`src/rtl/mux41_rr_arbiter_if.sv`:
```
// Shared-mux arbiter bus: four requester data/request lines, per-source acks,
// grant/select status and the single valid/ready output stage.
interface mux41_rr_arbiter_if #(
  parameter int W = 8
);
  logic [3:0]   req;
  logic [W-1:0] d0;
  logic [W-1:0] d1;
  logic [W-1:0] d2;
  logic [W-1:0] d3;
  logic [3:0]   ack;
  logic [3:0]   gnt;
  logic         s0;
  logic         s1;
  logic [W-1:0] y;
  logic         y_valid;
  logic         y_ready;
  logic         busy;

  modport master (
    input  req, d0, d1, d2, d3, y_ready,
    output ack, gnt, s0, s1, y, y_valid, busy
  );

  modport slave (
    output req, d0, d1, d2, d3, y_ready,
    input  ack, gnt, s0, s1, y, y_valid, busy
  );
endinterface

```
`src/rtl/mux41_rr_arbiter.sv`:
```
// Round-robin arbiter for a shared 4:1 mux: grants bounded bursts from one
// requester at a time into a registered valid/ready output stage.
module mux41_rr_arbiter #(
  parameter int W         = 8,
  parameter int MAX_BURST = 4
) (
  input  logic                 clk,
  input  logic                 rst_n,
  mux41_rr_arbiter_if.master   bus
);
  typedef enum logic {IDLE, XFER} state_t;

  localparam logic [3:0] BURST_LAST = 4'(MAX_BURST);

  state_t       state;
  logic [1:0]   ptr;
  logic [3:0]   gnt;
  logic         s0;
  logic         s1;
  logic [3:0]   beat;
  logic [W-1:0] y;
  logic         y_valid;

  logic [1:0]   g;
  logic [1:0]   cand;
  logic [1:0]   sel_idx;
  logic         sel_found;
  logic         take;
  logic [W-1:0] src_d;
  logic [3:0]   ack;

  // The registered selects double as the grantee index during XFER.
  assign g = {s0, s1};

  // Scan offsets ptr+4 down to ptr+1; later hits overwrite, so ptr+1 wins.
  always_comb begin
    sel_found = 1'b0;
    sel_idx   = ptr;
    cand      = ptr;
    for (int unsigned k = 0; k < 4; k++) begin
      cand = ptr - 2'(k);
      if (bus.req[cand]) begin
        sel_found = 1'b1;
        sel_idx   = cand;
      end
    end
  end

  always_comb begin
    src_d = '0;
    case (g)
      2'd0: src_d = bus.d0;
      2'd1: src_d = bus.d1;
      2'd2: src_d = bus.d2;
      2'd3: src_d = bus.d3;
      default: src_d = '0;
    endcase
  end

  assign take = (state == XFER) && bus.req[g] && (!y_valid || bus.y_ready)
                && (beat < BURST_LAST);
  assign ack  = take ? (4'b0001 << g) : '0;

  always_ff @(posedge clk or negedge rst_n) begin
    if (!rst_n) begin
      state   <= IDLE;
      ptr     <= 2'd3;
      gnt     <= '0;
      s0      <= 1'b0;
      s1      <= 1'b0;
      beat    <= '0;
      y       <= '0;
      y_valid <= 1'b0;
    end else begin
      // Output register runs regardless of state so the last word drains in IDLE.
      if (take) begin
        y       <= src_d;
        y_valid <= 1'b1;
      end else if (y_valid && bus.y_ready) begin
        y_valid <= 1'b0;
      end

      case (state)
        IDLE: begin
          if (sel_found) begin
            state    <= XFER;
            gnt      <= 4'b0001 << sel_idx;
            {s0, s1} <= sel_idx;
            beat     <= '0;
          end
        end
        XFER: begin
          if (take) beat <= beat + 4'd1;
          if (!bus.req[g] || (take && (beat + 4'd1 == BURST_LAST))) begin
            state <= IDLE;
            ptr   <= g;
            gnt   <= '0;
          end
        end
        default: state <= IDLE;
      endcase
    end
  end

  assign bus.ack     = ack;
  assign bus.gnt     = gnt;
  assign bus.s0      = s0;
  assign bus.s1      = s1;
  assign bus.y       = y;
  assign bus.y_valid = y_valid;
  assign bus.busy    = (state == XFER);
endmodule

```
`src/flat_wrapper.sv`:
```
// flat-port wrapper written by rule: the top's interface ports become plain ports
module mux41_rr_arbiter_flat 
#(
  parameter int W         = 8,
  parameter int MAX_BURST = 4
)
  (clk, rst_n, bus_req, bus_d0, bus_d1, bus_d2, bus_d3, bus_y_ready, bus_ack, bus_gnt, bus_s0, bus_s1, bus_y, bus_y_valid, bus_busy);
  mux41_rr_arbiter_if #(.W(W)) bus_i ();
  input  logic clk;
  input  logic rst_n;
  input wire logic [$bits(bus_i.req)-1:0] bus_req;
  input wire logic [$bits(bus_i.d0)-1:0] bus_d0;
  input wire logic [$bits(bus_i.d1)-1:0] bus_d1;
  input wire logic [$bits(bus_i.d2)-1:0] bus_d2;
  input wire logic [$bits(bus_i.d3)-1:0] bus_d3;
  input wire logic [$bits(bus_i.y_ready)-1:0] bus_y_ready;
  output wire logic [$bits(bus_i.ack)-1:0] bus_ack;
  output wire logic [$bits(bus_i.gnt)-1:0] bus_gnt;
  output wire logic [$bits(bus_i.s0)-1:0] bus_s0;
  output wire logic [$bits(bus_i.s1)-1:0] bus_s1;
  output wire logic [$bits(bus_i.y)-1:0] bus_y;
  output wire logic [$bits(bus_i.y_valid)-1:0] bus_y_valid;
  output wire logic [$bits(bus_i.busy)-1:0] bus_busy;
  assign bus_i.req = bus_req;
  assign bus_i.d0 = bus_d0;
  assign bus_i.d1 = bus_d1;
  assign bus_i.d2 = bus_d2;
  assign bus_i.d3 = bus_d3;
  assign bus_i.y_ready = bus_y_ready;
  assign bus_ack = bus_i.ack;
  assign bus_gnt = bus_i.gnt;
  assign bus_s0 = bus_i.s0;
  assign bus_s1 = bus_i.s1;
  assign bus_y = bus_i.y;
  assign bus_y_valid = bus_i.y_valid;
  assign bus_busy = bus_i.busy;
  mux41_rr_arbiter #(.W(W), .MAX_BURST(MAX_BURST)) u_core (.clk(clk), .rst_n(rst_n), .bus(bus_i));
endmodule
```
`config.mk`:
```
export PLATFORM = asap7
export DESIGN_NAME = mux41_rr_arbiter_flat
export DESIGN_NICKNAME = d
export VERILOG_FILES = /design/src/rtl/mux41_rr_arbiter_if.sv /design/src/rtl/mux41_rr_arbiter.sv /design/src/flat_wrapper.sv
export SDC_FILE = /design/constraint.sdc
export NUM_CORES = 1
export LEC_CHECK = 0
export BUFFER_PORTS_ARGS = -buffer_cell BUFx2_ASAP7_75t_R
export CORE_MARGIN = 1
export CORE_UTILIZATION = 52
export CORNER = TC
export CTS_CLUSTER_DIAMETER = 25
export DETAILED_ROUTE_END_ITERATION = 7
export GPL_TIMING_DRIVEN = 0
export PLACE_DENSITY = 0.82
export SLEW_MARGIN = 20
export SYNTH_ARGS = -nofsm -noshare
export SYNTH_HDL_FRONTEND = slang
export SYNTH_SLANG_ARGS = --single-unit
export TNS_END_PERCENT = 1
```
`constraint.sdc`:
```
# times in ps, capacitances in fF
create_clock -name clk -period 320 [get_ports clk]
set_input_delay 64 -clock clk [delete_from_list [all_inputs] [get_ports clk]]
set_output_delay 64 -clock clk [all_outputs]
set_load 1 [all_outputs]
```
`asap7_excerpts/config.mk`:
```
# From asap7/config.mk (excerpt)
# A value set with ?= is a default, which the design's own settings replace.
export DONT_USE_CELLS          = *x1p*_ASAP7* *xp*_ASAP7*
export DONT_USE_CELLS          += SDF* ICG*
export IO_PLACER_H             ?= M4
export IO_PLACER_V             ?= M5
export MIN_ROUTING_LAYER       ?= M2
export MIN_CLK_ROUTING_LAYER   ?= M4
export MAX_ROUTING_LAYER       ?= M7
```
`asap7_excerpts/tech.lef`:
```
# From asap7/lef/asap7_tech_1x_201209.lef (excerpt)
LAYER M1
  TYPE ROUTING ;
  DIRECTION VERTICAL ;
  PITCH 0.036 ;
  WIDTH 0.018 ;
END M1
LAYER M2
  TYPE ROUTING ;
  DIRECTION HORIZONTAL ;
  WIDTH 0.018 ;
  PITCH 0.045 0.036 ;
END M2
LAYER M3
  TYPE ROUTING ;
  DIRECTION VERTICAL ;
  PITCH 0.036 ;
  WIDTH 0.018 ;
END M3
LAYER M4
  TYPE ROUTING ;
  DIRECTION HORIZONTAL ;
  PITCH 0.048 ;
  WIDTH 0.024 ;
END M4
LAYER M5
  TYPE ROUTING ;
  DIRECTION VERTICAL ;
  PITCH 0.048 ;
  WIDTH 0.024 ;
END M5
LAYER M6
  TYPE ROUTING ;
  DIRECTION HORIZONTAL ;
  PITCH 0.064 ;
  WIDTH 0.032 ;
END M6
LAYER M7
  TYPE ROUTING ;
  DIRECTION VERTICAL ;
  PITCH 0.064 ;
  WIDTH 0.032 ;
  TYPE ROUTING ;
  DIRECTION VERTICAL ;
END M7
# From asap7/lef/asap7sc7p5t_28_R_1x_220121a.lef (excerpt)
SITE asap7sc7p5t
  CLASS CORE ;
  SIZE 0.054 BY 0.270 ;
END asap7sc7p5t
```
`asap7_excerpts/setRC.tcl`:
```
# From asap7/setRC.tcl (excerpt)
# Resistance in kohm and capacitance in fF, per um of wire. Final timing uses extracted values instead.
set_layer_rc -layer M2 -resistance 4.62311E-02 -capacitance 1.84542E-01
set_layer_rc -layer M3 -resistance 3.63251E-02 -capacitance 1.53955E-01
set_layer_rc -layer M4 -resistance 2.03083E-02 -capacitance 1.89434E-01
set_layer_rc -layer M5 -resistance 1.93005E-02 -capacitance 1.71593E-01
set_layer_rc -layer M6 -resistance 1.18619E-02 -capacitance 1.76146E-01
set_layer_rc -layer M7 -resistance 1.25311E-02 -capacitance 1.47030E-01
set_wire_rc -signal -resistance 3.23151E-02 -capacitance 1.73323E-01
set_wire_rc -clock -resistance 5.13971E-02 -capacitance 1.44549E-01
```
`asap7_excerpts/cells.lib`:
```
/* Excerpt of the cell library that the flow read, with its values unchanged. Cells: for some kinds
   of gate, the type with the most instances after synthesis of run 1. It also covers part of the
   worst setup path after layout of run 1. Delay tables are given for some arcs of that path, cut to
   the rows and columns near its slews and loads. The other tables are samples, cut to their first
   index points. Units and nominal conditions, the same in each file, are given once. Other cells,
   attributes and tables are omitted. */
/* asap7/lib/NLDM/asap7sc7p5t_INVBUF_RVT_TT_nldm_220122.lib.gz */
library (asap7sc7p5t_INVBUF_RVT_TT_nldm_211120) {
  delay_model : table_lookup;
  capacitive_load_unit (1,ff);
  leakage_power_unit : "1pW";
  time_unit : "1ps";
  voltage_unit : "1V";
  input_threshold_pct_fall : 50;
  input_threshold_pct_rise : 50;
  nom_temperature : 25;
  nom_voltage : 0.7;
  output_threshold_pct_fall : 50;
  output_threshold_pct_rise : 50;
  slew_lower_threshold_pct_fall : 10;
  slew_lower_threshold_pct_rise : 10;
  slew_upper_threshold_pct_fall : 90;
  slew_upper_threshold_pct_rise : 90;
  operating_conditions (PVT_0P7V_25C) {
    process : 1;
    temperature : 25;
    voltage : 0.7;
  }
  lu_table_template (delay_template_7x7_x1) {
    variable_1 : input_net_transition;
    variable_2 : total_output_net_capacitance;
  }
  cell (BUFx3_ASAP7_75t_R) {
    area : 0.08748;
    pin (Y) {
      direction : output;
      function : "A";
      timing () {
        related_pin : "A";
        timing_sense : positive_unate;
        timing_type : combinational;
        cell_rise (delay_template_7x7_x1) {
          index_1 ("10, 20");
          index_2 ("1.44, 2.88");
          values ( \
            "17.108, 19.5031", \
            "20.3993, 22.7706" \
          );
        }
      }
    }
    pin (A) {
      direction : input;
      capacitance : 0.62959;
    }
  }
  cell (INVx1_ASAP7_75t_R) {
    area : 0.04374;
    leakage_power () {
      value : 51.1588;
    }
    pin (Y) {
      direction : output;
      function : "!A";
    }
    pin (A) {
      direction : input;
      capacitance : 0.619928;
    }
  }
  cell (INVx2_ASAP7_75t_R) {
    area : 0.05832;
    pin (Y) {
      direction : output;
      function : "!A";
      timing () {
        related_pin : "A";
        timing_sense : negative_unate;
        timing_type : combinational;
        cell_rise (delay_template_7x7_x1) {
          index_1 ("10, 20");
          index_2 ("1.44, 2.88");
          values ( \
            "8.27935, 11.1874", \
            "11.0707, 14.8192" \
          );
        }
      }
    }
    pin (A) {
      direction : input;
      capacitance : 1.19281;
    }
  }
}
/* asap7/lib/NLDM/asap7sc7p5t_OA_RVT_TT_nldm_211120.lib.gz */
library (asap7sc7p5t_OA_RVT_TT_nldm_211120) {
  cell (OA211x2_ASAP7_75t_R) {
    area : 0.11664;
    leakage_power () {
      value : 158.446;
    }
    pin (Y) {
      direction : output;
      function : "(A1 * B * C) + (A2 * B * C)";
    }
    pin (A1) {
      direction : input;
      capacitance : 0.488092;
    }
    pin (A2) {
      direction : input;
      capacitance : 0.516908;
    }
    pin (B) {
      direction : input;
      capacitance : 0.393812;
    }
    pin (C) {
      direction : input;
      capacitance : 0.404454;
    }
  }
}
/* asap7/lib/NLDM/asap7sc7p5t_SEQ_RVT_TT_nldm_220123.lib */
library (asap7sc7p5t_SEQ_RVT_TT_nldm_220123) {
  lu_table_template (delay_template_7x7) {
    variable_1 : input_net_transition;
    variable_2 : total_output_net_capacitance;
  }
  power_lut_template (passive_power_template_7x1) {
    variable_1 : input_transition_time;
  }
  cell (DFFASRHQNx1_ASAP7_75t_R) {
    area : 0.37908;
    leakage_power () {
      value : 288.555;
    }
    pin (QN) {
      direction : output;
      function : "IQN";
      timing () {
        related_pin : "CLK";
        timing_sense : non_unate;
        timing_type : rising_edge;
        cell_fall (delay_template_7x7) {
          index_1 ("20, 40");
          index_2 ("1.44, 2.88, 5.76, 11.52");
          values ( \
            "63.2169, 72.3062, 85.7377, 107.359", \
            "68.8819, 77.9739, 91.4094, 113.046" \
          );
        }
      }
    }
    pin (CLK) {
      direction : input;
      capacitance : 0.462899;
      internal_power () {
        when : "(!D * !RESETN * !SETN * !QN)";
        rise_power (passive_power_template_7x1) {
          index_1 ("5, 10, 20");
          values ( \
            "0.267014, 0.264108, 0.259228" \
          );
        }
      }
    }
    pin (D) {
      direction : input;
      capacitance : 0.561679;
    }
    pin (RESETN) {
      direction : input;
      capacitance : 0.73979;
    }
    pin (SETN) {
      direction : input;
      capacitance : 1.07945;
    }
    ff (IQN,IQNN) {
      clear : "!SETN";
      clocked_on : "CLK";
      next_state : "!D";
      preset : "!RESETN";
    }
  }
}
/* asap7/lib/NLDM/asap7sc7p5t_SIMPLE_RVT_TT_nldm_211120.lib.gz */
library (asap7sc7p5t_SIMPLE_RVT_TT_nldm_211120) {
  lu_table_template (delay_template_7x7_x1) {
    variable_1 : input_net_transition;
    variable_2 : total_output_net_capacitance;
  }
  cell (AND3x2_ASAP7_75t_R) {
    area : 0.10206;
    pin (Y) {
      direction : output;
      function : "(A * B * C)";
      timing () {
        related_pin : "C";
        timing_sense : positive_unate;
        timing_type : combinational;
        cell_rise (delay_template_7x7_x1) {
          index_1 ("5, 10");
          index_2 ("1.44, 2.88, 5.76");
          values ( \
            "28.4728, 32.6831, 39.7317", \
            "29.4697, 33.7003, 40.7189" \
          );
        }
      }
    }
    pin (A) {
      direction : input;
      capacitance : 0.590458;
    }
    pin (B) {
      direction : input;
      capacitance : 0.550805;
    }
    pin (C) {
      direction : input;
      capacitance : 0.584114;
    }
  }
  cell (NAND2x1_ASAP7_75t_R) {
    area : 0.08748;
    leakage_power () {
      value : 91.2355;
    }
    pin (Y) {
      direction : output;
      function : "(!A) + (!B)";
    }
    pin (A) {
      direction : input;
      capacitance : 0.990183;
    }
    pin (B) {
      direction : input;
      capacitance : 0.990331;
    }
  }
  cell (OR3x2_ASAP7_75t_R) {
    area : 0.10206;
    pin (Y) {
      direction : output;
      function : "(A) + (B) + (C)";
      timing () {
        related_pin : "A";
        timing_sense : positive_unate;
        timing_type : combinational;
        cell_fall (delay_template_7x7_x1) {
          index_1 ("10, 20, 40");
          index_2 ("1.44, 2.88, 5.76");
          values ( \
            "33.7631, 37.9103, 44.5326", \
            "36.3587, 40.5017, 47.1283", \
            "42.4764, 46.6006, 53.2146" \
          );
        }
      }
    }
    pin (A) {
      direction : input;
      capacitance : 0.59146;
    }
    pin (B) {
      direction : input;
      capacitance : 0.551112;
    }
    pin (C) {
      direction : input;
      capacitance : 0.58047;
    }
  }
}
```
Yosys cells after proc, flatten, opt, wreduce, memory -nomap -nowiden. Cells that the tools add are included.

Shift-type cells: 2. $mul: 0. Add/subtract/negate cells: 4. Equality and inequality tests: 7. Div/mod/pow operators: 0. Bitwise logic cells: 1. Order comparisons: 6. Mux-type cells: 30. Reduce and logical (&&, ||, !) cells: 15.

Operators by type and width (number): $pmux 8 s4 (1); $mux 4 (5); $pmux 4 s2 (2); $lt 2x3->1 const B (5); $mux 1 (13); $bmux 1 s2 (5); $reduce_and 2->1 (4); $shl 1x2->4 const A (2); $mux 2 (3); $logic_and 1x1->1 (5); $add 4x1->4 const B (1); $eq 2x2->1 const B (2); $eq 4x3->1 const B (1); $lt 4x3->1 const B (1); $ne 2x2->1 const B (2); $sub 2x2->2 const B (2); $eq 2x1->1 const B (1); $logic_not 1->1 (2); $logic_not 2->1 (1); $logic_or 1x1->1 (2); $ne 2x1->1 const B (1); $pmux 1 s2 (1); $reduce_bool 2->1 (1); $sub 2x1->2 const B (1); $not 1->1 (1).

Output and inout port bits: 20. Logic and storage cells: 73. Latch bits: 0. Bits in writable memories: 0. Memories: 0. Bits in registers: 22. Memory bits (read-only): 0. Input port bits: 39.

Longest topological paths before layout. Gate-level depths: netlist of run 1.

Depth in word-level cells: 9. Depth in mapped cells: 7. Depth with buffers taken out: 5.

Least setup slack after synthesis of run 1. No wires, ideal clock.

Kind: register to output. Start: register u_core.s0, in the netlist u_core.bus.s0. End: output bus_ack[2]. Required time: 256.0 ps. Slack: 18.0 ps. Path buffers: 1. Arrival: 238.0 ps. Cell stages (with the launch flop): 7. Path through: DFFASRHQNx1 > INVx1 > OA211x2 > OR3x2 > INVx2 > BUFx6f > AND3x2.

Longest elaborated chain between the ends: 6. Elaborated cells between the ends (all ways): 7. Classes of those cells: shift (1); mux (3); reduce/logical (3).

Ends and longest elaborated chain: start: declaration (RTL line mux41_rr_arbiter.sv:18) `logic s0;`; start signal: assignment (RTL line mux41_rr_arbiter.sv:88) `{s0, s1} <= sel_idx;`; $bmux 1 s2 (RTL line mux41_rr_arbiter.sv:60) `assign take = (state == XFER) && bus.req[g] && (!y_valid || bus.y_ready)`; $mux 1 (not written as such) (RTL line mux41_rr_arbiter.sv:60); $logic_and 1x1->1 (2 in series) (RTL line mux41_rr_arbiter.sv:60); $logic_and 1x1->1 (RTL line mux41_rr_arbiter.sv:61) `&& (beat < BURST_LAST);`; $mux 4 * (RTL line mux41_rr_arbiter.sv:62) `assign ack = take ? (4'b0001 << g) : '0;`; end: declaration (RTL line flat_wrapper.sv:17) `output wire logic [$bits(bus_i.ack)-1:0] bus_ack;`.

Every way passes the cells marked *; elsewhere a longest branch is shown, timed or not. The select of a mux whose other input is x is not followed.

Worst setup path in the final report of run 1. Same ends and word-level chain as after synthesis.

Cells and area after synthesis of run 1, for the excerpt's cell types.
Instances and area: INVx1 (number 38, area 1.662 µm²); OA211x2 (number 23, area 2.683 µm²); NAND2x1 (number 23, area 2.012 µm²); DFFASRHQNx1 (number 22, area 8.340 µm²); AND3x2 (number 2, area 0.204 µm²); INVx2 (number 2, area 0.117 µm²); OR3x2 (number 1, area 0.102 µm²); types not in the excerpt (17) (number 79, area 7.873 µm²); all cells (number 190, area 22.993 µm²).

Cell delays on the worst setup path of the routed design of run 1. Extracted parasitics: loads include the wires, and delays are computed at the effective capacitance, not at the whole load.

Kind: register to output. Launch clock arrival: 46.5 ps.

Arcs: DFFASRHQNx1 (arc CLK to QN, edge in and out rise to fall, input wire delay 0.0 ps, slew at the input 34.6 ps, fanout 4, load 3.40 fF, cell delay 78.6 ps); BUFx3 (arc A to Y, edge in and out fall to fall, input wire delay 0.5 ps, slew at the input 42.6 ps, fanout 2, load 1.20 fF, cell delay 28.4 ps); OA211x2 (arc B to Y, edge in and out fall to fall, input wire delay 0.1 ps, slew at the input 8.8 ps, fanout 2, load 1.37 fF, cell delay 36.2 ps); OR3x2 (arc A to Y, edge in and out fall to fall, input wire delay 0.1 ps, slew at the input 15.1 ps, fanout 2, load 1.99 fF, cell delay 36.6 ps); INVx2 (arc A to Y, edge in and out fall to rise, input wire delay 0.1 ps, slew at the input 16.5 ps, fanout 2, load 2.64 fF, cell delay 12.9 ps); BUFx6f (arc A to Y, edge in and out rise to rise, input wire delay 0.1 ps, slew at the input 15.6 ps, fanout 2, load 1.61 fF, cell delay 17.2 ps); AND3x2 (arc C to Y, edge in and out rise to rise, input wire delay 0.1 ps, slew at the input 6.8 ps, fanout 1, load 0.69 fF, cell delay 26.6 ps); BUFx3 (arc A to Y, edge in and out rise to rise, input wire delay 0.1 ps, slew at the input 11.5 ps, fanout 1, load 1.23 fF, cell delay 17.2 ps).

Arrival: 301.6 ps. Required time: 256.0 ps. Slack: -45.6 ps.

==> key figures, run 1 <==
Status
  • Run status: finished with violations
  • Failing checks: negative setup slack

Critical path
  • Endpoint class of the critical path: output pin
  • Max incr delay on CP: 79 ps
  • Buffering stage count on the worst path with inverters included: 4
  • Dominant cell type by count on the critical path: BUFx3_ASAP7_75t_R
  • Required time of the worst setup path: 256 ps
  • Critical path launch point type: flop
  • Origin of the critical flop-to-flop path: u_core.bus.s0
  • Cell type group with the largest total delay on the critical path: flip-flops
  • Critical setup path kind: reg2out
  • Worst-path fanout max: 4
  • Cell type of the slowest stage on the worst timing path: DFFASRHQNx1_ASAP7_75t_R
  • Worst setup path start: u_core.bus.s0
  • Endpoint arrival time on the critical path: 302 ps
  • Crit path cell chain: BUFx3 > OA211x2 > OR3x2 > INVx2 > BUFx6f > AND3x2 > BUFx3

Power and ir drop
  • Static leakage: 21.9 nW
  • Worst supply voltage drop on vdd: 4.94 mV
  • Ratio of total power to cell area: 20100 nW/um^2

STA
  • Maximum clock frequency: 2740 MHz
  • Layout Skew: 3.95 ps
  • Final cycle utilization of the critical path: 114%
  • Number of endpoints with negative hold slack in the final report: 0
  • Unrepaired setup endpoints after global routing: yes
  • WHS: 22.1 ps
  • Post-route minimum period: 366 ps
  • Worst slew margin relative to its limit: 69.9%
  • Slew at the pin closest to its max-slew limit: 96.2 ps
  • Total count of max-transition violations in the final report: 0
  • Final WS setup: -45.6 ps
  • Final Setup Violations: 4

Placement
  • Total half-perimeter wirelength after legalization and detailed placement: 409 um
  • Number of port buffers: 58
  • Pre-CTS worst setup slack: -16.1 ps
  • Instance area after placement: 29.5 um^2
  • Dpl cells: 317
  • RePlAce Congestion: 0.510

Synth
  • Post-synthesis cell count: 190
  • Part of the Yosys area used for sequential elements: 36.3%
  • Syn. warnings: 1
  • Post-synth cell types: 24
  • Number of synthesized register bits: 22
  • Post-Syn Area per Cell: 0.121 um^2
  • Post-Syn Area: 23.0 um^2

Clocking
  • Worst-skew pair later-pin latency: 47 ps
  • Clock Tree Buf Depth: 2
  • Post-CTS Hold Fix Bufs: 0
  • Maximum level of the CTS H-tree: 1
  • Sink count of the clock tree: 22
  • Number of buffers added by the clock tree synthesis step: 3
  • Root Buffer: BUFx2_ASAP7_75t_R
  • Clock input transition at the sequential cells of the worst setup and hold paths: 35 ps
  • CTS tree: built

Die
  • Top-level I/O count: 59
  • Vertical die dimension: 8.65 um
  • Initial cell density of the core: 53.9%
  • Die X: 8.65 um
  • Row count: 24
  • Floorplan die area: 74.8 um^2
  • Placeable core region: 42.7 um^2

Finish
  • Number of cells in the finished layout apart from fillers: 325
  • Nets@finish: 318
  • Layout overhead on the synthesized area: 32.1%
  • Core occupancy in the finished layout: 71.2%
  • Finished Cell Area: 30.4 um^2
  • Ant. Diodes: 0
  • Fraction of layout instances using a drive strength above 1: 43.3%
  • Filler Cell Count: 273

Drt
  • DRC violation total after the first TritonRoute iteration: 38
  • Vias per std cell: 6.14
  • Total DRC errors in the routed layout: 0
  • DR WL/cell: 1.54 um
  • Total Wirelength: 500 um
  • Vias: 1994
  • Number of nets with antenna violations after routing: 0
  • Detailed-routing iteration count for the pre-antenna-repair pass: 3

Global route
  • Gr usage total: 8.55%
  • Residual overflow from global routing: 0
  • Largest net degree at the start of global routing: 23
  • Vias in the first global route: 1868
  • Global-route wire length before repair: 831 um

Hold path
  • Worst hold-check path type: in2reg
  • Launch point of the worst hold path: bus_y_ready

Job
  • Total of max-cap violations: 0
## repair_timing
action,CTS,global route
endpoints found under the hold margin,0,0
setup buffers,5,0
pin swaps,2,1
gates resized for setup,6,3
gates cloned,0,0
setup endpoints to repair,5,5
## cells in the final DEF (no fill, tap or decap), drive strengths merged
| cell | n |
|---|---|
| NOR2 | 3 |
| OR3 | 13 |
| AND2 | 3 |
| AOI221 | 1 |
| AOI21 | 2 |
| OAI22 | 2 |
| AO221 | 1 |
| AND4 | 3 |
| TIEHI | 22 |
| OA21 | 9 |
| OR2 | 1 |
| INV | 40 |
| OA211 | 23 |
| OAI21 | 12 |
| AND3 | 9 |
| BUF | 78 |
| AO21 | 9 |
| DFFASRHQN | 22 |
| OR4 | 1 |
| NAND2 | 23 |
## power breakdown
group          switching (mW)  internal, mW  leakage [nW]  total (mW)
sequential             0.0267         0.130          3.68       0.157
clock                  0.0229       0.00984         0.205      0.0327
combinational           0.205         0.215          18.0       0.420
total                   0.255         0.355          21.9       0.610
## cell usage after synthesis, drive strengths merged
master     instances  area (um^2)
AND4               3        0.306
OR3               13         1.15
AOI21              2        0.233
TIEHI              1       0.0437
NAND2             23         2.01
OR4                1        0.102
AO21               9        0.787
AND2               3        0.262
OA211             23         2.68
AO221              1        0.146
BUF               12         1.17
OA21               9        0.919
AND3               9        0.816
NOR2               3        0.262
OAI21             12         1.40
OAI22              2        0.292
INV               40         1.78
AOI221             1        0.204
OR2                1       0.0875
DFFASRHQN         22         8.34
## final cells by class
cell class / count / area, um^2 / share of cell area, %
plain buffers: 12 / 1.22 / 4.03
clock buffers: 3 / 0.219 / 0.720
inverters: 40 / 1.79 / 5.90
multi-input cells: 115 / 11.7 / 38.4
flip-flops and latches: 22 / 8.34 / 27.4
well taps: 48 / 1.40 / 4.61
tie cells: 22 / 0.962 / 3.17
repair buffers: 63 / 4.78 / 15.7
## cell families after synthesis
logic type      synth area share (%)
buf+inv                         12.8
flops                           36.3
compound gates                  29.0
other cells                    0.190
simple gates                    21.8
## sequential cells by signal, indices dropped and copies added (netlist names)
name and count:
u_core.bus.y 8, u_core.beat 4, u_core.bus.gnt 4, u_core.ptr 2, u_core.bus.busy 1, u_core.bus.s0 1, u_core.bus.s1 1, u_core.bus.y_valid 1
## layer usage
| metal | vias up | wire length [um] | GRT usage (%) |
|---|---|---|---|
| M1 | 787 | - | - |
| M2 | 1030 | 177 | 18.9 |
| M3 | 145 | 227 | 15.4 |
| M4 | 32 | 63 | 3.76 |
| M5 | 0 | 31 | 4.22 |
| M6 | 0 | 0 | 0 |
| M7 | - | 0 | 0 |
## stage by stage
| stage | setup TNS, ps | power (mW) |
|---|---|---|
| final | -179 | 0.610 |
| after global routing | -212 | 0.635 |
| after CTS | -180 | 0.605 |
| after detailed placement | -16.1 | 0.555 |
| after global placement | -17.6 | 0.549 |
| after floorplan | 0 | 0.472 |
## final timing paths
path	end	slack [ps]	depth (start not counted)
max	bus_ack[2]	-46	7
min	u_core.bus.y_valid	22	2
max reg2reg	u_core.bus.y[0]	33	7
min reg2reg	u_core.bus.y[1]	55	1
max in group asynchronous	u_core.ptr[1]	247	1
min in group asynchronous	u_core.bus.gnt[1]	23	1
No activity file was read; power rests on OpenSTA's default activity.
==> run 2, diff against run 1 <==
Clock period 320 ps to 390 ps, I/O delays scaled along.
==> key figures, run 2 (synthesized netlist as in run 1, its figures left out) <==
Finish
  • Ant. Diodes: 0 (unchanged)
  • Most used cells in the layout excluding fill and tap cells: 69 x BUFx2_ASAP7_75t_R, 37 x INVx1_ASAP7_75t_R, 23 x NAND2x1_ASAP7_75t_R, 23 x OA211x2_ASAP7_75t_R (was 63 x BUFx2_ASAP7_75t_R, 37 x INVx1_ASAP7_75t_R, 23 x NAND2x1_ASAP7_75t_R, 23 x OA211x2_ASAP7_75t_R)
  • Leading cell type in the layout, fill and taps excluded: BUFx2_ASAP7_75t_R (unchanged)
  • Biggest registers after layout: u_core.bus.y x8, u_core.beat x4, u_core.bus.gnt x4 (unchanged)
  • Register containing the most flip-flops in the final layout: u_core.bus.y (unchanged)
  • Fraction of layout instances using a drive strength above 1: 43.1% (was 43.3%)
  • Nets@finish: 317 (was 318)
  • Flip-flop count of the largest register after layout: 8 (unchanged)
  • Layout overhead on the synthesized area: 31.0% (was 32.1%)
  • Number of cells in the finished layout apart from fillers: 324 (was 325)

Clocking
  • Maximum level of the CTS H-tree: 1 (unchanged)
  • Worst-skew pair later-pin latency: 46 ps (was 47 ps)
  • Number of buffers added by the clock tree synthesis step: 3 (unchanged)
  • Clock Tree Buf Depth: 2 (unchanged)
  • Sink count of the clock tree: 22 (unchanged)
  • Root Buffer: BUFx2_ASAP7_75t_R (unchanged)
  • CTS tree: built (unchanged)
  • Post-CTS Hold Fix Bufs: 0 (unchanged)
  • Clock input transition at the sequential cells of the worst setup and hold paths: 34 ps (was 35 ps)

Drt
  • M3 wire length: 229 um (was 227 um)
  • Vias: 1977 (was 1994)
  • Total DRC errors in the routed layout: 0 (unchanged)
  • Detail Route M4 WL: 65 um (was 63 um)
  • DR WL/cell: 1.54 um (about the same)
  • Total Wirelength: 499 um (was 500 um)
  • DRC violation total after the first TritonRoute iteration: 43 (was 38)
  • Vias per std cell: 6.10 (was 6.14)
  • Wire length the detailed router placed on M2: 172 um (was 177 um)
  • Detailed-routing iteration count for the pre-antenna-repair pass: 2 (was 3)
  • Number of nets with antenna violations after routing: 0 (unchanged)

STA
  • Total Neg Setup Slack: 0 ps (was -179 ps)
  • Final cycle utilization of the critical path: 96.8%
  • Layout Skew: 4.03 ps (was 3.95 ps)
  • Number of endpoints with negative hold slack in the final report: 0 (unchanged)
  • Post-route minimum period: 377 ps
  • Slew at the pin closest to its max-slew limit: 96.5 ps (was 96.2 ps)
  • Unrepaired setup endpoints after global routing: no (was yes)
  • Worst slew margin relative to its limit: 69.9% (about the same)
  • Final Setup Violations: 0 (was 4)
  • Maximum clock frequency: 2650 MHz
  • Total count of max-transition violations in the final report: 0 (unchanged)

Die
  • Initial cell density of the core: 53.9% (unchanged)
  • Die X: 8.65 um (unchanged)
  • Row count: 24 (unchanged)
  • Top-level I/O count: 59 (unchanged)
  • Floorplan die area: 74.8 um^2 (unchanged)
  • Vertical die dimension: 8.65 um (unchanged)
  • Placeable core region: 42.7 um^2 (unchanged)

Power and ir drop
  • Net switching power of the design: 0.207 mW (was 0.255 mW)
  • Static leakage: 21.3 nW (was 21.9 nW)
  • Combinational fraction of design power: 68.4% (was 68.9%)
  • Net switching fraction of the power: 42.2% (was 41.8%)
  • Worst supply voltage drop on vdd: 4.19 mV (was 4.94 mV)
  • Ratio of total power to cell area: 16300 nW/um^2 (was 20100 nW/um^2)
  • Relative contribution of sequential cells to total power: 26.2% (was 25.7%)
  • Internal power: 0.284 mW (was 0.355 mW)
  • Clock Power Share: 5.4% (about the same)

Hold path
  • Worst hold-check path type: in2reg (unchanged)
  • Launch point of the worst hold path: bus_y_ready (unchanged)

Placement
  • Total half-perimeter wirelength after legalization and detailed placement: 409 um (unchanged)
  • Dpl cells: 317 (unchanged)
  • Number of port buffers: 58 (unchanged)
  • RePlAce Congestion: 0.510 (unchanged)

Status
  • Run status: complete, no violations (was finished with violations)

Global route
  • Gr usage total: 8.53% (was 8.55%)
  • Global-route wire length before repair: 829 um (was 831 um)
  • Largest net degree at the start of global routing: 23 (unchanged)
  • Residual overflow from global routing: 0 (unchanged)
  • Vias in the first global route: 1852 (was 1868)

Critical path
  • Required time of the worst setup path: 312 ps (was 256 ps)
  • Endpoint arrival time on the critical path: 300 ps (was 302 ps)
  • Critical setup path kind: reg2out (unchanged)
  • Origin of the critical flop-to-flop path: u_core.bus.s1 (was u_core.bus.s0)
  • Endpoint class of the critical path: output pin (unchanged)
  • Worst-path fanout max: 6 (was 4)
  • Worst setup path start: u_core.bus.s1 (was u_core.bus.s0)
  • Critical path launch point type: flop (unchanged)

Job
  • Total of max-cap violations: 0 (unchanged)
==> run 2: cell types whose count changed in the layout (fill, tap and decap cells not counted) <==
cell / delta
BUFx2_ASAP7_75t_R: +6
BUFx3_ASAP7_75t_R: -5
BUFx4f_ASAP7_75t_R: -1
BUFx6f_ASAP7_75t_R: -1
==> run 2: cell type report <==
type	count	area, um^2
sequential	22	8.34
tie	22	0.962
fill	276	12.6
buffer	12	1.17
inverter	40	1.79
timing repair buffer	62	4.58
multi-input combinational	115	11.7
clock buffer	3	0.219
tap	48	1.40
==> run 2: critical path: stages (launching register included) <==
cell,delay [ps]
DFFASRHQNx1_ASAP7_75t_R,68
BUFx6f_ASAP7_75t_R,23
NAND2x1_ASAP7_75t_R,10
OA211x2_ASAP7_75t_R,38
OR3x2_ASAP7_75t_R,38
INVx2_ASAP7_75t_R,12
BUFx3_ASAP7_75t_R,19
AND3x1_ASAP7_75t_R,24
BUFx2_ASAP7_75t_R,20
==> run 2: path summary, 6_finish.rpt <==
kind,endpoint,slack (ps),depth (start not counted)
min in group asynchronous,u_core.bus.gnt[1],38,1
worst min-delay path,u_core.bus.y_valid,37,2
worst max register to register,u_core.bus.y[0],106,8
worst min register to register,u_core.bus.y[1],55,1
max in group asynchronous,u_core.ptr[1],301,1
worst max-delay path,bus_ack[3],13,8
==> run 2: metal layers <==
metal | vias up | share of wire, % | GRT usage (%)
M7 | - | 0 | 0
M6 | 0 | 0 | 0
M5 | 0 | 6.2 | 4.22
M4 | 32 | 13 | 3.76
M3 | 143 | 46 | 15.3
M2 | 1017 | 34 | 18.9
M1 | 785 | - | -
==> run 2: metrics by stage <==
step / util [%] / instance area (um^2) / hold WS, ps / setup slack, ps / power, mW
2_1_floorplan: - / 23.9 / 51.3 / 74.0 / 0.387
3_3_place_gp: 69.2 / 29.5 / 56.6 / 26.5 / 0.451
3_5_place_dp: 69.2 / 29.5 / 57.2 / 25.9 / 0.455
4_1_cts: 70.8 / 30.2 / 35.8 / 7.69 / 0.494
5_1_grt: 70.6 / 30.1 / 35.3 / 2.25 / 0.513
6_report: 70.6 / 30.1 / 36.6 / 12.5 / 0.492
==> run 2: timing repair <==
item,in CTS,in global routing
resized for setup,1,0
pin swaps,1,0
setup buffers,5,0
cloned,0,0
endpoints found under the setup margin,1,4
==> run 2: power groups by stage <==
stage               logic, mW  registers (mW)  clock network [mW]
floorplan               0.260           0.128                   0
global placement        0.320           0.131                   0
detailed placement      0.324           0.131                   0
CTS                     0.339           0.129              0.0267
global route            0.353           0.132              0.0285
finish                  0.336           0.129              0.0264
==> run 3, diff against run 2 <==
Settings changed: ABC_AREA from default to 1, CORE_UTILIZATION 52 to 48, PLACE_DENSITY 0.82 to 0.76.
Clock period 390 ps to 350 ps, I/O delays scaled along.
==> key figures, run 3 <==
Synth
  • Post-Syn Area per Cell: 0.121 um^2 (about the same)
  • Yosys top cell area share: 32.9% (was 36.3%)
  • Post-synth cell types: 26 (was 24)
  • Flip-flop cell with the highest count after synthesis: DFFASRHQNx1_ASAP7_75t_R (unchanged)
  • Number of synthesized register bits: 22 (unchanged)
  • Part of the Yosys area used for sequential elements: 32.9% (was 36.3%)
  • Async set-reset flop share out of synthesis: 100% (unchanged)
  • Cell taking the most area after synthesis: DFFASRHQNx1_ASAP7_75t_R (unchanged)
  • Ranking of synthesized cells by area: DFFASRHQNx1_ASAP7_75t_R 33%, AND3x1_ASAP7_75t_R 9.3%, OAI21x1_ASAP7_75t_R 8.3% (was DFFASRHQNx1_ASAP7_75t_R 36%, OA211x2_ASAP7_75t_R 12%, NAND2x1_ASAP7_75t_R 8.8%)
  • Post-Syn Area: 25.4 um^2 (was 23.0 um^2)
  • Syn. warnings: 1 (unchanged)
  • List of most frequent post-synthesis cells: 27 x AND3x1_ASAP7_75t_R, 27 x INVx1_ASAP7_75t_R, 22 x DFFASRHQNx1_ASAP7_75t_R, 21 x AO21x1_ASAP7_75t_R, 18 x OAI21x1_ASAP7_75t_R (was 38 x INVx1_ASAP7_75t_R, 23 x NAND2x1_ASAP7_75t_R, 23 x OA211x2_ASAP7_75t_R, 22 x DFFASRHQNx1_ASAP7_75t_R)
  • Post-synthesis cell count: 209 (was 190)

Critical path
  • Reg-to-reg critical path endpoint: u_core.beat[1] (was u_core.bus.y[0])
  • Critical setup path kind: reg2out (unchanged)
  • Endpoint arrival time on the critical path: 280 ps (was 300 ps)
  • Required time of the worst setup path: 280 ps (was 312 ps)
  • Endpoint class of the critical path: output pin (unchanged)
  • Origin of the critical flop-to-flop path: u_core.ptr[0] (was u_core.bus.s1)
  • Worst-path fanout max: 6 (unchanged)
  • Critical path launch point type: flop (unchanged)
  • Setup slack on the worst flop-to-flop path: 38 ps (was 106 ps)
  • Worst R2R Path Depth: 8 (unchanged)

Drt
  • Vias: 2141 (was 1977)
  • Number of nets with antenna violations after routing: 0 (unchanged)
  • Detailed-routing iteration count for the pre-antenna-repair pass: 4 (was 2)
  • Vias per std cell: 6.17 (was 6.10)
  • DR WL/cell: 1.61 um (was 1.54 um)
  • Total Wirelength: 557 um (was 499 um)
  • DRC violation total after the first TritonRoute iteration: 22 (was 43)
  • Total DRC errors in the routed layout: 0 (unchanged)

Finish
  • Flip-flop count of the largest register after layout: 8 (unchanged)
  • Biggest registers after layout: u_core.bus.y x8, u_core.beat x4, u_core.bus.gnt x4 (unchanged)
  • Nets@finish: 336 (was 317)
  • Leading cell type in the layout, fill and taps excluded: BUFx2_ASAP7_75t_R (unchanged)
  • Fraction of layout instances using a drive strength above 1: 38.3% (was 43.1%)
  • Most used cells in the layout excluding fill and tap cells: 63 x BUFx2_ASAP7_75t_R, 27 x AND3x1_ASAP7_75t_R, 26 x INVx1_ASAP7_75t_R, 22 x DFFASRHQNx1_ASAP7_75t_R, 22 x TIEHIx1_ASAP7_75t_R (was 69 x BUFx2_ASAP7_75t_R, 37 x INVx1_ASAP7_75t_R, 23 x NAND2x1_ASAP7_75t_R, 23 x OA211x2_ASAP7_75t_R)
  • Finished Cell Area: 33.0 um^2 (was 30.1 um^2)
  • Core occupancy in the finished layout: 65.0% (was 70.6%)
  • Register containing the most flip-flops in the final layout: u_core.bus.y (unchanged)
  • Layout overhead on the synthesized area: 30.0% (was 31.0%)
  • Ant. Diodes: 0 (unchanged)

Clocking
  • Worst-skew pair later-pin latency: 47 ps (was 46 ps)
  • Root Buffer: BUFx2_ASAP7_75t_R (unchanged)
  • CTS tree: built (unchanged)
  • Clock input transition at the sequential cells of the worst setup and hold paths: 37 ps (was 34 ps)
  • Maximum level of the CTS H-tree: 1 (unchanged)
  • Post-CTS Hold Fix Bufs: 0 (unchanged)
  • Clock Tree Buf Depth: 2 (unchanged)
  • Number of buffers added by the clock tree synthesis step: 3 (unchanged)
  • Sink count of the clock tree: 22 (unchanged)

Hold path
  • Worst hold-check path type: in2async (was in2reg)

STA
  • Unrepaired setup endpoints after global routing: yes (was no)
  • Layout Skew: 3.57 ps (was 4.03 ps)
  • Total count of max-transition violations in the final report: 0 (unchanged)
  • Number of endpoints with negative hold slack in the final report: 0 (unchanged)
  • Maximum clock frequency: 2850 MHz
  • Worst slew margin relative to its limit: 64.9% (was 69.9%)
  • Final WS setup: -0.269 ps (was 12.5 ps)
  • Final cycle utilization of the critical path: 100%
  • Slew at the pin closest to its max-slew limit: 112 ps (was 96.5 ps)
  • Post-route minimum period: 350 ps
  • Final Setup Violations: 1 (was 0)

Global route
  • Largest net degree at the start of global routing: 23 (unchanged)
  • Gr usage total: 8.10% (was 8.53%)
  • Global-route wire length before repair: 896 um (was 829 um)
  • Residual overflow from global routing: 0 (unchanged)
  • Vias in the first global route: 2026 (was 1852)

Power and ir drop
  • Ratio of total power to cell area: 20200 nW/um^2 (was 16300 nW/um^2)
  • Static leakage: 23.8 nW (was 21.3 nW)
  • Worst supply voltage drop on vdd: 5.01 mV (was 4.19 mV)

Placement
  • Number of port buffers: 58 (unchanged)
  • Instance area after placement: 32.0 um^2 (was 29.5 um^2)
  • Total half-perimeter wirelength after legalization and detailed placement: 439 um (was 409 um)
  • RePlAce Congestion: 0.529 (was 0.510)

Die
  • Vertical die dimension: 9.27 um (was 8.65 um)
  • Floorplan die area: 86.0 um^2 (was 74.8 um^2)
  • Row count: 26 (was 24)
  • Initial cell density of the core: 50.0% (was 53.9%)
  • Top-level I/O count: 59 (unchanged)
  • Placeable core region: 50.8 um^2 (was 42.7 um^2)
  • Die X: 9.27 um (was 8.65 um)

Status
  • Failing checks: negative setup slack
  • Run status: finished with violations (was complete, no violations)

Job
  • Total of max-cap violations: 0 (unchanged)
[run 3: cell count changes after synthesis, sizes merged, moves of 6 or more]
cell / change
AND2: +11
AND3: +18
AO21: +13
INV: -8
NOR2: +14
OA211: -22
OAI21: +6
[run 3: critical path: stages (launching register included)]
cell and delay [ps]:
DFFASRHQNx1_ASAP7_75t_R 66, BUFx6f_ASAP7_75t_R 26, INVx5_ASAP7_75t_R 10, NAND2x2_ASAP7_75t_R 8, AO21x1_ASAP7_75t_R 23, AO21x1_ASAP7_75t_R 28, INVx2_ASAP7_75t_R 16, BUFx6f_ASAP7_75t_R 20
AND2x4_ASAP7_75t_R 18, BUFx6f_ASAP7_75t_R 15
[run 3: through the flow]
stage | worst slack (ps) | instances | total power [mW] | hold WS, ps | TNS (ps)
2_1_floorplan | 47.7 | 230 | 0.535 | 43.3 | 0
3_5_place_dp | 13.4 | 340 | 0.617 | 57.5 | 0
3_3_place_gp | 14.7 | 340 | 0.611 | 57.9 | 0
6_report | -0.269 | 347 | 0.666 | 28.7 | -0.269
4_1_cts | 0.220 | 346 | 0.663 | 29.5 | 0
5_1_grt | -9.59 | 347 | 0.694 | 26.2 | -16.6
[run 3: how the worst max path moves through the flow]
stage	end	from	slack (ps)
2_1_floorplan	bus_ack[1]	u_core.bus.busy	48
3_3_place_gp	bus_ack[1]	u_core.bus.busy	15
3_5_place_dp	bus_ack[1]	u_core.bus.busy	13
4_1_cts	bus_ack[1]	u_core.bus.s1	0.2
5_1_grt	bus_ack[1]	u_core.bus.s1	-10
6_report	bus_ack[1]	u_core.bus.s1	-0.3
[run 3: layout make-up]
type | count | area (um^2)
Buffer | 10 | 1.08
Clock buffer | 3 | 0.219
Fill cell | 302 | 17.8
Inverter | 32 | 1.62
Multi-Input combinational cell | 143 | 14.5
Sequential cell | 22 | 8.34
Tap cell | 52 | 1.52
Tie cell | 22 | 0.962
Timing Repair Buffer | 63 | 4.78
[run 3: timing repair]
item,4_1_cts,5_1_grt
resized for setup,9,5
hold endpoints to repair,0,0
pin swaps,2,3
setup buffers,3,2
endpoints found under the setup margin,4,4
[run 3: kinds of logic (layout without fill, tap and decap cells)]
logic type | Yosys count | after routing | share of synthesized area (%)
flops | 22 | 22 | 32.9
simple gates | 90 | 90 | 34.5
compound gates | 52 | 52 | 21.4
other cells | 1 | 22 | 0.172
buf+inv | 43 | 108 | 10.4
xor+xnor | 1 | 1 | 0.632
[run 3: layer usage]
layer | vias up | global-route usage (%) | wire, um
M4 | 48 | 1.84 | 53
M6 | 0 | 0 | 0
M7 | - | 0 | 0
M2 | 1117 | 16.8 | 191
M1 | 828 | - | -
M3 | 148 | 15.9 | 258
M5 | 0 | 5.13 | 54
[run 3: report_power, final]
part           switching [mW]  internal, mW  total, mW
sequential             0.0240         0.119      0.143
combinational           0.271         0.221      0.492
clock                  0.0223       0.00901     0.0313
total                   0.317         0.349      0.666
